===== src/rtl/pixel_writeback.sv =====
// Frame-buffer writer: buffers filtered pixels, saturates them to a byte and issues
// one write/done handshake per pixel with a bounded wait for completion.
`timescale 1ns/1ps
module pixel_writeback #(
   parameter int IMG_W   = 320,
   parameter int IMG_H   = 240,
   parameter int DEPTH   = 4,
   parameter int TIMEOUT = 63
) (
   input  logic        clk,
   input  logic        rst_n,
   input  logic        in_valid,
   output logic        in_ready,
   input  logic [8:0]  in_x,
   input  logic [8:0]  in_y,
   input  logic [15:0] in_value,
   input  logic        frame_start,
   input  logic        wb_done,
   output logic        wb_write,
   output logic [17:0] wb_address,
   output logic [7:0]  wb_data,
   output logic        busy,
   output logic [17:0] pixels_written,
   output logic        timeout_err
);

   localparam int PW = (DEPTH > 1) ? $clog2(DEPTH) : 1;
   localparam int TW = $clog2(TIMEOUT + 1);

   typedef enum logic [1:0] {S_IDLE, S_WRITE, S_RELEASE} state_t;

   logic [25:0] mem_q [DEPTH];
   logic [PW:0] wr_ptr_q, rd_ptr_q;
   state_t      state_q, state_d;
   logic [TW-1:0] timer_q, timer_d;
   logic [17:0] address_q, pixels_q;
   logic [7:0]  data_q, sat_byte;
   logic        err_q, fifo_full, fifo_empty, in_range, push, pop, pw_inc, to_set;

   assign fifo_empty = (wr_ptr_q == rd_ptr_q);
   assign fifo_full  = (wr_ptr_q[PW] != rd_ptr_q[PW]) &&
                       (wr_ptr_q[PW-1:0] == rd_ptr_q[PW-1:0]);
   assign in_ready   = !fifo_full;
   assign in_range   = ({1'b0, in_x} < 10'(IMG_W)) && ({1'b0, in_y} < 10'(IMG_H));
   // Off-screen pixels are still handshaken so the filter never stalls on them.
   assign push       = in_valid && in_ready && in_range;

   always_comb begin
      sat_byte = in_value[7:0];
      if (in_value[15])
         sat_byte = 8'h00;
      else if (|in_value[14:8])
         sat_byte = 8'hFF;
   end

   always_ff @(posedge clk) begin
      if (push)
         mem_q[wr_ptr_q[PW-1:0]] <= {in_y, in_x, sat_byte};
   end

   always_comb begin
      state_d = state_q;
      timer_d = timer_q;
      pop     = 1'b0;
      pw_inc  = 1'b0;
      to_set  = 1'b0;
      unique case (state_q)
         S_IDLE: begin
            timer_d = '0;
            // Never raise a request while the controller still shows done.
            if (!fifo_empty && !wb_done) begin
               pop     = 1'b1;
               state_d = S_WRITE;
            end
         end
         S_WRITE: begin
            timer_d = timer_q + 1'b1;
            if (wb_done) begin
               pw_inc  = 1'b1;
               state_d = S_RELEASE;
            end else if (timer_q == TW'(TIMEOUT)) begin
               to_set  = 1'b1;
               state_d = S_RELEASE;
            end
         end
         S_RELEASE: begin
            timer_d = '0;
            if (!wb_done)
               state_d = S_IDLE;
         end
         default: begin
            timer_d = '0;
            state_d = S_IDLE;
         end
      endcase
   end

   always_ff @(posedge clk or negedge rst_n) begin
      if (!rst_n) begin
         state_q   <= S_IDLE;
         timer_q   <= '0;
         wr_ptr_q  <= '0;
         rd_ptr_q  <= '0;
         address_q <= '0;
         data_q    <= '0;
         pixels_q  <= '0;
         err_q     <= 1'b0;
      end else begin
         state_q <= state_d;
         timer_q <= timer_d;
         if (push)
            wr_ptr_q <= wr_ptr_q + 1'b1;
         if (pop) begin
            rd_ptr_q <= rd_ptr_q + 1'b1;
            {address_q, data_q} <= mem_q[rd_ptr_q[PW-1:0]];
         end
         if (frame_start)
            pixels_q <= '0;
         else if (pw_inc)
            pixels_q <= pixels_q + 1'b1;
         if (frame_start)
            err_q <= 1'b0;
         else if (to_set)
            err_q <= 1'b1;
      end
   end

   assign wb_write       = (state_q == S_WRITE);
   assign wb_address     = address_q;
   assign wb_data        = data_q;
   assign busy           = !fifo_empty || (state_q != S_IDLE);
   assign pixels_written = pixels_q;
   assign timeout_err    = err_q;

endmodule


===== config.mk =====
export PLATFORM = ihp-sg13g2
export DESIGN_NAME = pixel_writeback
export DESIGN_NICKNAME = d
export VERILOG_FILES = /design/src/rtl/pixel_writeback.sv
export SDC_FILE = /design/constraint.sdc
export NUM_CORES = 1
export LEC_CHECK = 0
export ABC_CLOCK_PERIOD_IN_PS = 1320
export BUFFER_PORTS_ARGS = -buffer_cell sg13g2_buf_2
export CAP_MARGIN = 40
export CORE_AREA = 20 20 252 255
export DETAILED_ROUTE_END_ITERATION = 10
export DIE_AREA = 0 0 272 275
export PLACE_DENSITY = 0.5
export SLEW_MARGIN = 25
export SYNTH_ARGS = -nofsm -noshare
export SYNTH_HDL_FRONTEND = slang
export SYNTH_SLANG_ARGS = --single-unit

===== constraint.sdc =====
create_clock -name clk -period 1.32 [get_ports clk]
set_input_delay 0.198 -clock clk [delete_from_list [all_inputs] [get_ports clk]]
set_output_delay 0.198 -clock clk [all_outputs]
set_load 0.005 [all_outputs]

After elaboration in Yosys (flattened, before gate mapping)
Memory sizes are Yosys's and may differ from the RTL's. A register that Yosys moved wholly into a read port is not among the register bits.
Index checks and enable logic that the tools add are counted.
Cells by class
  equal/unequal tests: 9
  add/subtract/negate cells: 4
  $lt $le $gt $ge: 2
  multiplexer cells: 21
  reductions and logical operators: 16
Operator list (number)
  2-to-1 mux 18 bit: 2
  adder 18 x 1 -> 18 bit (second input constant): 1
  2-to-1 mux 8 bit: 2
  2-to-1 mux 1 bit: 11
  less-than comparator 9 x 8 -> 1 bit (second input constant): 1
  less-than comparator 9 bit (second input constant): 1
  2-to-1 mux 2 bit: 4
  OR reduction 7 bit: 1
  adder 3 x 1 -> 3 bit (second input constant): 2
  adder 6 x 1 -> 6 bit (second input constant): 1
  equality test 6 bit (second input constant): 1
  2-to-1 mux 6 bit: 1
  case mux 2 bit (3 select lines): 1
  nonzero test 2 bit: 3
  logical AND 1 bit: 5
  logical NOT 1 bit: 4
  inequality test 2 bit (second input constant): 2
  equality test 3 bit: 1
  inequality test 3 x 2 -> 1 bit (second input constant): 1
  AND reduction 3 bit: 1
  equality test 2 x 1 -> 1 bit (second input constant): 1
  equality test 2 bit: 1
  equality test 2 bit (second input constant): 1
  logical NOT 2 bit: 1
  2 further kinds: 2
Storage, ports and cells
  word-level logic and storage cells: 59
  input port bits: 39
  memories: 1
  output and inout port bits: 48
  register bits: 33
  memory bits (writable): 104
Memories
  mem_q: words 4, width 26, rd ports 1, clocked after memory_dff 1, write ports 1, line 32  | logic [25:0] mem_q [DEPTH];

Longest topological paths before layout
Gate-level depths: netlist of the first run.
  depth in word-level cells: 7
  depth in mapped cells: 8
  mapped depth without buffers: 5

Least setup slack after synthesis of the first run
Ideal clock, no wire load.
  kind: in2reg
  from: input port wb_done
  to: register pixels_q[17] (netlist: pixels_written[17])
  path slack: 0.148 ns
  data required time: 1.198 ns
  arrival: 1.050 ns
  cell stages on the path: 7
  buffers on the path: 3
  setup time: 0.122 ns
  cell sequence: buf_2 nand3b_1 buf_2 or3_1 buf_2 nor4_1 mux2_1
Between the ends
  longest elaborated chain between the ends: 3
Ends and longest elaborated chain
  from (decl): line 18  | input logic wb_done,
  2-to-1 mux 1 bit: line 78  | if (wb_done) begin
  2-to-1 mux 1 bit: line 67  | unique case (state_q)
  nonzero test 2 bit (no source line)
  to (signal assigned): line 120  | pixels_q <= pixels_q + 1'b1;
  to (decl): line 36  | logic [17:0] address_q, pixels_q;
No other way between the ends.
A chain may end at the register's enable or synchronous reset.

Final worst setup path of the first run
  from: register rd_ptr_q[1]
  to: output port busy
Between the ends
  longest elaborated chain between the ends: 3
Ends and longest elaborated chain
  from (decl): line 33  | logic [PW:0] wr_ptr_q, rd_ptr_q;
  from (signal assigned): line 114  | rd_ptr_q <= rd_ptr_q + 1'b1;
  equality test 3 bit: line 40  | assign fifo_empty = (wr_ptr_q == rd_ptr_q);
  logical NOT 1 bit: line 131  | assign busy = !fifo_empty || (state_q != S_IDLE);
  logical OR 1 bit: line 131
  to (decl): line 22  | output logic busy,
No other way between the ends.

==> metrics.yaml, run 1 <==
drcViolationCount: 0
setup_viol: 1
synthSimpleGateAreaFrac: 0.0598
endpoint_kind: "output port"
leakage_uw: 2.40
worstPathMaxFanout: 2
cts_buffers: 49
initial_core_util: 0.248
cp-start-kind: "register"
r2r-end: "wb_address[17]"
num_antenna_cells: 0
synth-compound-area-share: 0.0171
grt_antenna_before_repair: 0
critPathRequiredTime_ns: 1.12
multi_input_area_um2: 4720
synth.mux.area_fraction: 0.255
first_iter_violations: 79
r2r-start: "rd_ptr_q[0]"
ys.flop_type: "dfrbpq_1"
powerDensity_nw_per_um2: 1160
cts_buffer_depth: 3
hold_violations: 0
crit_slowest_cell: "dfrbpq_2"
maxCapViolCount: 0
row_count: 61
wl_per_cell_um: 30.7
yosysWarnings: 1
setup_slack_ns: -0.0192
status: "finished with violations"
crit_start: "rd_ptr_q[1]"
hold_class: "input port to register"
die-area_um2: 74800
grt_usage: 0.0448
finalCriticalPeriod_ns: 1.34
whs_ns: 0.0507
slew_viol_final: 0
num_vias: 4429
period_share: 1.01
dp_slack_ns: -0.0965
fmax_mhz: 747
overflow: 0
nNetsFinal: 840
yosysUniqueCellTypes: 28
worst_pin_slew_ns: 0.326
place.port_buffers: 86
ys_ff_latch: 163
cts_max_level: 5
worstSetupPathType: "register to output port"
die_height_um: 275
violations: "fanout limit, setup timing"
rr_worst_depth: 4
fillers: 3400
vias_per_cell: 5.52
core_um2: 53500
synthXorXnorAreaFrac: 0.0219
crit_buf_inv: 2
hold_end: "mem_q[2][19]"
r2r_setup_slack_ns: 0.08
die_width_um: 272
stdcell_count: 802
cp.arrival_ns: 1.14
cts_tree: "built"
cp_top_family: "simple AND/OR/NAND/NOR gates"
clk_pin_slew_ns: 0.03
hold_start: "in_y[2]"
syn_area_per_cell_um2: 26.2
dp.cells: 739
clock_latency_ns: 0.37
grt_max_degree: 17
root_buffer: "buf_8"
drt-pass1-iter-count: 4
syn_area_um2: 13300
vdd_drop_max_mv: 9.90
ioPinCount: 87
cpMostUsedCell: "buf_2"
globalplace.congestion: 0.502
relSlewSlack: 0.870
routed_wl_um: 24700
drive_above_1_share: 0.227
utilization: 0.317
nWellTaps: 0
ys_seq_area_frac: 0.602
drv_fanout: 1
finalClockSkew_ns: 0.00920
cp_cell_sequence: "xnor2_1, nand3b_1, buf_2, or3_1, buf_2"
rsz0062_at_grt: "yes"
min_path_cells: 2
grt_pass1_wl_um: 37600
grt_pass1_vias: 5066
ant_nets: 0
synthCells: 506
critPathMaxStageDelay_ns: 0.20
clock_sinks: 163
regArea_um2: 7990
synth_comb_area_leader: "multiplexers"
areaGrowthSynthToFinish_pct: 27.6
dp_hpwl_um: 18500
[cell usage in the layout, fill, tap and decap left out]
| cell | Yosys | layout |
|---|---|---|
| nor3_1 | 7 | 7 |
| o21ai_1 | 10 | 10 |
| nor2b_1 | 7 | 7 |
| buf_16 | 0 | 16 |
| buf_8 | 8 | 50 |
| nor2_1 | 24 | 24 |
| mux2_1 | 132 | 132 |
| dfrbpq_2 | 0 | 4 |
| nand2_1 | 5 | 5 |
| nand2b_1 | 2 | 2 |
| mux4_1 | 26 | 26 |
| inv_1 | 22 | 24 |
| xnor2_1 | 13 | 13 |
| nand3_1 | 6 | 6 |
| nand3b_1 | 2 | 2 |
| inv_2 | 0 | 1 |
| buf_4 | 9 | 6 |
| buf_1 | 11 | 46 |
| a21oi_1 | 15 | 15 |
| or4_1 | 3 | 3 |
| and3_2 | 0 | 1 |
| xor2_1 | 7 | 7 |
| dlygate4sd3_1 | 0 | 5 |
| and2_1 | 3 | 3 |
| nor4_2 | 1 | 3 |
| nand4_1 | 8 | 8 |
| tiehi | 1 | 104 |
| nor4_1 | 5 | 3 |
| or2_1 | 1 | 1 |
| or3_1 | 8 | 8 |
| dfrbpq_1 | 163 | 159 |
| buf_2 | 6 | 101 |
[synth_stat cells (all sizes together), types with 8 or more instances]
| library cell | count | area share |
|---|---|---|
| dfrbpq | 163 | 0.60 |
| mux2 | 132 | 0.18 |
| buf | 34 | 0.034 |
| mux4 | 26 | 0.075 |
| nor2 | 24 | 0.013 |
| inv | 22 | 0.0090 |
| a21oi | 15 | 0.010 |
| xnor2 | 13 | 0.014 |
| o21ai | 10 | 0.0068 |
| nand4 | 8 | 0.0066 |
| or3 | 8 | 0.0077 |
[worst max path at each step]
stage	endpoint	depth (start not counted)
final	busy	5
after detailed placement	mem_q[3][12]	8
after CTS	busy	5
after global placement	mem_q[0][16]	8
after global routing	busy	5
after floorplan	pixels_written[17]	7
[kinds of logic after synthesis]
family | Yosys count
AO/OA/AOI/OAI | 25
XOR/XNOR | 20
buffers and inverters | 56
flip-flops | 163
multiplexers | 158
other | 1
AND/OR/NAND/NOR | 83
[where the power goes]
group / internal [µW] / switching, µW
clock network: 3600 / 1660
logic: 2760 / 1520
registers: 9460 / 679
total: 15800 / 3850
[worst register-to-register path, stage delays in order (launching register included)]
cell and delay [ns]:
dfrbpq_1 0.19, buf_2 0.19, buf_1 0.33, mux4_1 0.31, mux2_1 0.11
[flip-flops by register name, summed over array words and instances (netlist names)]
name	flops
rd_ptr_q	3
wr_ptr_q	3
pixels_written	18
state_q	2
wb_address	18
wb_data	8
mem_q	104
timer_q	6
timeout_err	1
[final cells by class]
| class | count | area share |
|---|---|---|
| flip-flops and latches | 163 | 0.472 |
| repair buffers | 175 | 0.108 |
| clock buffers | 49 | 0.0889 |
| inverters | 22 | 0.00718 |
| clock inverters | 3 | 0.000965 |
| tie cells | 104 | 0.0446 |
| multi-input cells | 286 | 0.279 |
[routing by layer]
layer	routed length, µm	up-vias	GRT usage
Metal1	-	2467	-
Metal2	12400	1954	0.100
Metal4	72	0	0
Metal5	0	-	0
Metal3	12100	8	0.0804
[stage by stage]
| step | cell area, µm² | TNS, ns | power, µW |
|---|---|---|---|
| floorplan | 14000 | 0 | 13100 |
| global placement | 15200 | -4.57 | 14400 |
| detailed placement | 15200 | -5.69 | 14400 |
| CTS | 16800 | -0.0669 | 19800 |
| global route | 16900 | -0.151 | 20600 |
| finish | 16900 | -0.0192 | 19700 |
[what timing repair did]
| action | in CTS | in global routing |
|---|---|---|
| setup buffers | 4 | 2 |
| hold buffers | 2 | 3 |
| pin swaps | 1 | 2 |
| endpoints found under the hold margin | 3 | 4 |
| setup endpoints to repair | 2 | 85 |
| gates resized for setup | 5 | 9 |
Note: power is estimated with default switching activity, not from simulation.
==> run 2, diff against run 1 <==
Settings changed: BUFFER_PORTS_ARGS -buffer_cell sg13g2_buf_2 to -buffer_cell sg13g2_buf_4.
==> metrics.yaml, run 2 (synthesis results as in run 1) <==
routed_wl_um: 24500  # -0.83%
dp_hpwl_um: 18200  # -1.9%
fin_tns_setup_ns: -0.0381  # -0.0189 ns
fillers: 3390  # -0.29%
ant_nets: 0  # unchanged
grt_usage: 0.0443  # -0.000495
first_iter_violations: 112  # +42%
cts_buffers: 49  # unchanged
clk_pin_slew_ns: 0.03  # about the same
fmax_mhz: 736  # -1.4%
overflow: 0  # unchanged
min_path_cells: 3  # +1
drv_fanout: 1  # unchanged
hold_violations: 0  # unchanged
die_width_um: 272  # unchanged
nWellTaps: 0  # unchanged
cp.arrival_ns: 1.16  # +0.02 ns
place.port_buffers: 86  # unchanged
stdcell_count: 793  # -1.1%
num_antenna_cells: 0  # unchanged
num_vias: 4389  # -0.90%
clock_latency_ns: 0.37  # about the same
row_count: 61  # unchanged
cts_max_level: 5  # unchanged
drcViolationCount: 0  # unchanged
dpl_cell_area_um2: 15600  # +2.3%
period_share: 1.03  # +0.0143
cts_buffer_depth: 3  # unchanged
grt_antenna_before_repair: 0  # unchanged
slew_viol_final: 0  # unchanged
ioPinCount: 87  # unchanged
core_um2: 53500  # unchanged
clock_sinks: 163  # unchanged
dp.cells: 735  # -0.54%
grt_pass1_vias: 4979  # -1.7%
powerDensity_nw_per_um2: 1150  # -0.93%
areaGrowthSynthToFinish_pct: 29.9
globalplace.congestion: 0.503  # +0.14%
vdd_drop_max_mv: 11.5  # +16%
rsz0062_at_grt: "yes"
wl_per_cell_um: 30.8  # +0.29%
layout_common_cells: "dfrbpq_1, mux2_1, tiehi, buf_4, buf_8"
drt-pass1-iter-count: 4  # unchanged
endpoint_kind: "output port"
initial_core_util: 0.248  # unchanged
relSlewSlack: 0.877  # +0.00662
p_total_uw: 19800  # +0.83%
grt_max_degree: 17  # unchanged
root_buffer: "buf_8"
setup_slack_ns: -0.0381  # -0.0189 ns
drive_above_1_share: 0.233  # +0.00636
hold_class: "input port to register"
worstPathMaxFanout: 2  # unchanged
mostFrequentLayoutCell: "dfrbpq_1"
setup_viol: 1  # unchanged
largest_reg_flops: 104  # unchanged
multi_input_area_um2: 4710  # -0.23%
status: "finished with violations"
die_height_um: 275  # unchanged
regArea_um2: 7990  # unchanged
violations: "fanout limit, setup timing"
nNetsFinal: 831  # -1.1%
worstSetupPathType: "register to output port"
finalCriticalPeriod_ns: 1.36  # +0.0189 ns
maxCapViolCount: 0  # unchanged
finalClockSkew_ns: 0.00524  # -0.00396 ns
vias_per_cell: 5.53  # +0.22%
cp-start-kind: "register"
leakage_uw: 2.39  # -0.64%
rr_worst_depth: 7  # +3
critPathRequiredTime_ns: 1.12  # about the same
finalInstanceArea_um2: 17200  # +1.8%
dp_slack_ns: -0.130  # -0.0337 ns
worst_pin_slew_ns: 0.309  # -0.0166 ns
grt_pass1_wl_um: 37100  # -1.2%
die-area_um2: 74800  # unchanged
cts_tree: "built"
==> run 2: cell count changes in the layout (fill, tap and decap cells not counted), moves of 6 or more <==
cell,before,now
buf_8,50,44
buf_4,6,91
buf_1,46,34
buf_2,101,26
==> run 2: worst paths after layout <==
path / startpoint / to / slack, ns
max in group asynchronous: rst_n / wb_address[15] / 0.87
worst max register to register: wr_ptr_q[1] / mem_q[2][11] / 0.02
worst min-delay path: wb_done / state_q[1] / 0.03
worst max-delay path: wr_ptr_q[2] / busy / -0.04
min in group asynchronous: rst_n / wb_data[3] / 0.05
worst min register to register: mem_q[1][25] / mem_q[1][25] / 0.27
==> run 2: what timing repair did <==
item | in CTS | in global routing
hold buffers | 1 | 3
pin swaps | 2 | 5
endpoints found under the hold margin | 3 | 3
gates resized for setup | 7 | 7
setup endpoints to repair | 7 | 51
setup buffers | 2 | 0
==> run 2: routing by layer <==
metal   wire [µm]  GRT usage  part of all wire
Metal5          0          0                 0
Metal4        116          0            0.0047
Metal3      11700     0.0779              0.48
Metal2      12600      0.101              0.52
==> run 2: power by group <==
group          internal, µW  total, µW  switching, µW
registers              9460      10200            714
logic                  2950       4400           1460
clock network          3600       5260           1660
==> run 2: area by class of cell <==
cell class,instances,share of cell area
tie,104,0.0438
clock buffer,49,0.0873
clock inverter,3,0.000948
timing repair buffer,166,0.124
multi-input combinational,286,0.273
inverter,22,0.00727
sequential,163,0.464
==> run 2: worst max-delay path, stage by stage (launching register included) <==
cell and delay, ns:
dfrbpq_2 0.19, xor2_1 0.11, nand3b_1 0.14, buf_2 0.11
or3_1 0.15, buf_4 0.09
==> run 2: metrics by stage <==
stage	util	hold WS (ns)
after global placement	0.291	0.265
final	0.322	0.0301
after global routing	0.322	0.000740
after detailed placement	0.291	0.267
after CTS	0.321	0.000613
after floorplan	-	0.254
==> run 3, diff against run 2 <==
Settings changed: ABC_CLOCK_PERIOD_IN_PS 1320 to 1300, CTS_BUF_LIST from default to sg13g2_buf_4 sg13g2_buf_8.
Clock period 1.32 ns to 1.3 ns, I/O delays scaled along.
==> metrics.yaml, run 3 (synthesis results as in run 1) <==
status: "finished with violations"
violations: "fanout limit"
nNetsFinal: 833  # +0.24%
areaGrowthSynthToFinish_pct: 27.8
cts_buffers: 49  # unchanged
initial_core_util: 0.248  # unchanged
num_antenna_cells: 0  # unchanged
cts_max_level: 5  # unchanged
setup_viol: 0  # -1
slew_viol_final: 0  # unchanged
relSlewSlack: 0.878  # +0.00104
cts_hold_buffers: 0  # -1
worstSetupPathType: "register to output port"
ioPinCount: 87  # unchanged
powerDensity_nw_per_um2: 1130  # -2.1%
top_layer_used: "Metal4"
drcViolationCount: 0  # unchanged
critPathRequiredTime_ns: 1.11  # about the same
hold_end: "state_q[1]"
die_width_um: 272  # unchanged
die_height_um: 275  # unchanged
fmax_mhz: 785
nWellTaps: 0  # unchanged
worst_pin_slew_ns: 0.307  # -0.00260 ns
clk_pin_slew_ns: 0.03  # about the same
drt-pass1-iter-count: 4  # unchanged
dr_wl_metal3_um: 11800  # +0.89%
largest_reg_flops: 104  # unchanged
period_share: 0.979
layout_common_cells: "dfrbpq_1, mux2_1, tiehi, buf_4, buf_8"
overflow: 0  # unchanged
cp-start-kind: "register"
whs_ns: 0.0966  # +0.0666 ns
mostFrequentLayoutCell: "dfrbpq_1"
grt_pass1_wl_um: 37000  # -0.19%
r2r-start: "rd_ptr_q[2]"
endpoint_kind: "output port"
num_vias: 4376  # -0.30%
finalCriticalPeriod_ns: 1.27
routed_wl_um: 24600  # +0.59%
finalClockSkew_ns: 0.00567  # +0.000427 ns
globalplace.congestion: 0.505  # +0.36%
wl_metal2_um: 12700  # about the same
metal4WireLength_um: 154  # +33%
rr_worst_depth: 7  # unchanged
r2r_setup_slack_ns: 0.04  # +0.02 ns
grt_usage: 0.0443  # unchanged
first_iter_violations: 124  # +11%
drv_fanout: 1  # unchanged
worstPathMaxFanout: 2  # unchanged
cp.arrival_ns: 1.08  # -0.08 ns
grt_antenna_before_repair: 0  # unchanged
hold_start: "wb_done"
ant_nets: 0  # unchanged
vdd_drop_max_mv: 8.01  # -30%
die-area_um2: 74800  # unchanged
leakage_uw: 2.40  # +0.43%
rsz0062_at_grt: "yes"
grt_max_degree: 17  # unchanged
wl_per_cell_um: 30.9  # +0.34%
dp_hpwl_um: 18500  # +1.6%
r2r-end: "mem_q[0][24]"
root_buffer: "buf_8"
min_path_cells: 3  # unchanged
cts_buffer_depth: 3  # unchanged
row_count: 61  # unchanged
hold_violations: 0  # unchanged
drive_above_1_share: 0.231  # -0.00184
core_um2: 53500  # unchanged
clock_sinks: 163  # unchanged
vias_per_cell: 5.50  # -0.55%
hold_class: "input port to register"
grt_pass1_vias: 5004  # +0.50%
utilization: 0.317  # -0.00530
cts_tree: "built"
place.port_buffers: 86  # unchanged
maxCapViolCount: 0  # unchanged
clock_latency_ns: 0.30  # -0.07 ns
==> run 3: changes by cell type in the layout (fill, tap and decap cells not counted), sizes merged <==
cell	before	now
dlygate4sd3	4	0
buf	211	217
==> run 3: worst max path at each step <==
stage                      startpoint             end  slack [ns]
after detailed placement      in_x[6]    mem_q[3][22]       -0.21
final                     wr_ptr_q[2]            busy        0.03
after CTS                 rd_ptr_q[2]            busy       -0.04
after global routing      wr_ptr_q[2]            busy       -0.08
after global placement        in_x[7]    mem_q[3][22]       -0.22
after floorplan           rd_ptr_q[0]  wb_address[12]        0.13
==> run 3: what timing repair did <==
action                                 4_1_cts  5_1_grt
endpoints found under the hold margin        0        0
pin swaps                                    1        4
setup buffers                                3        2
gates resized for setup                      4       18
setup endpoints to repair                   24       75
==> run 3: per-layer routing <==
| layer | global-route usage | up-vias |
|---|---|---|
| Metal1 | - | 2448 |
| Metal4 | 0 | 0 |
| Metal3 | 0.0793 | 12 |
| Metal5 | 0 | - |
| Metal2 | 0.0994 | 1916 |
==> run 3: cell type report <==
type | instances | area, µm²
clock buffer | 49 | 1160
inverter | 22 | 122
clock inverter | 3 | 16.3
multi-input combinational | 286 | 4720
fill | 3427 | 36500
timing repair buffer | 168 | 2190
sequential | 163 | 7990
tie | 104 | 755
==> run 3: stage by stage <==
stage               total power, µW  setup WS, ns  area (µm²)  TNS (ns)  cells
finish                        19100        0.0268       16900         0    795
global placement              14800        -0.218       15600     -9.49    738
detailed placement            14800        -0.208       15600    -10.98    738
CTS                           19200       -0.0354       16800   -0.0354    793
floorplan                     13300         0.131       14000         0    609
global route                  20000       -0.0840       16900    -0.402    795
==> run 3: critical path, cell delays in order, from the launching register on <==
cell and delay [ns]:
dfrbpq_2 0.19, xor2_1 0.12, nand3b_1 0.14, buf_2 0.11, or3_1 0.15, buf_4 0.08
==> run 3: report_power, final <==
part	internal (µW)	switching, µW	total, µW
Sequential	9600	714	10300
Clock	2760	1500	4270
Combinational	3000	1510	4510
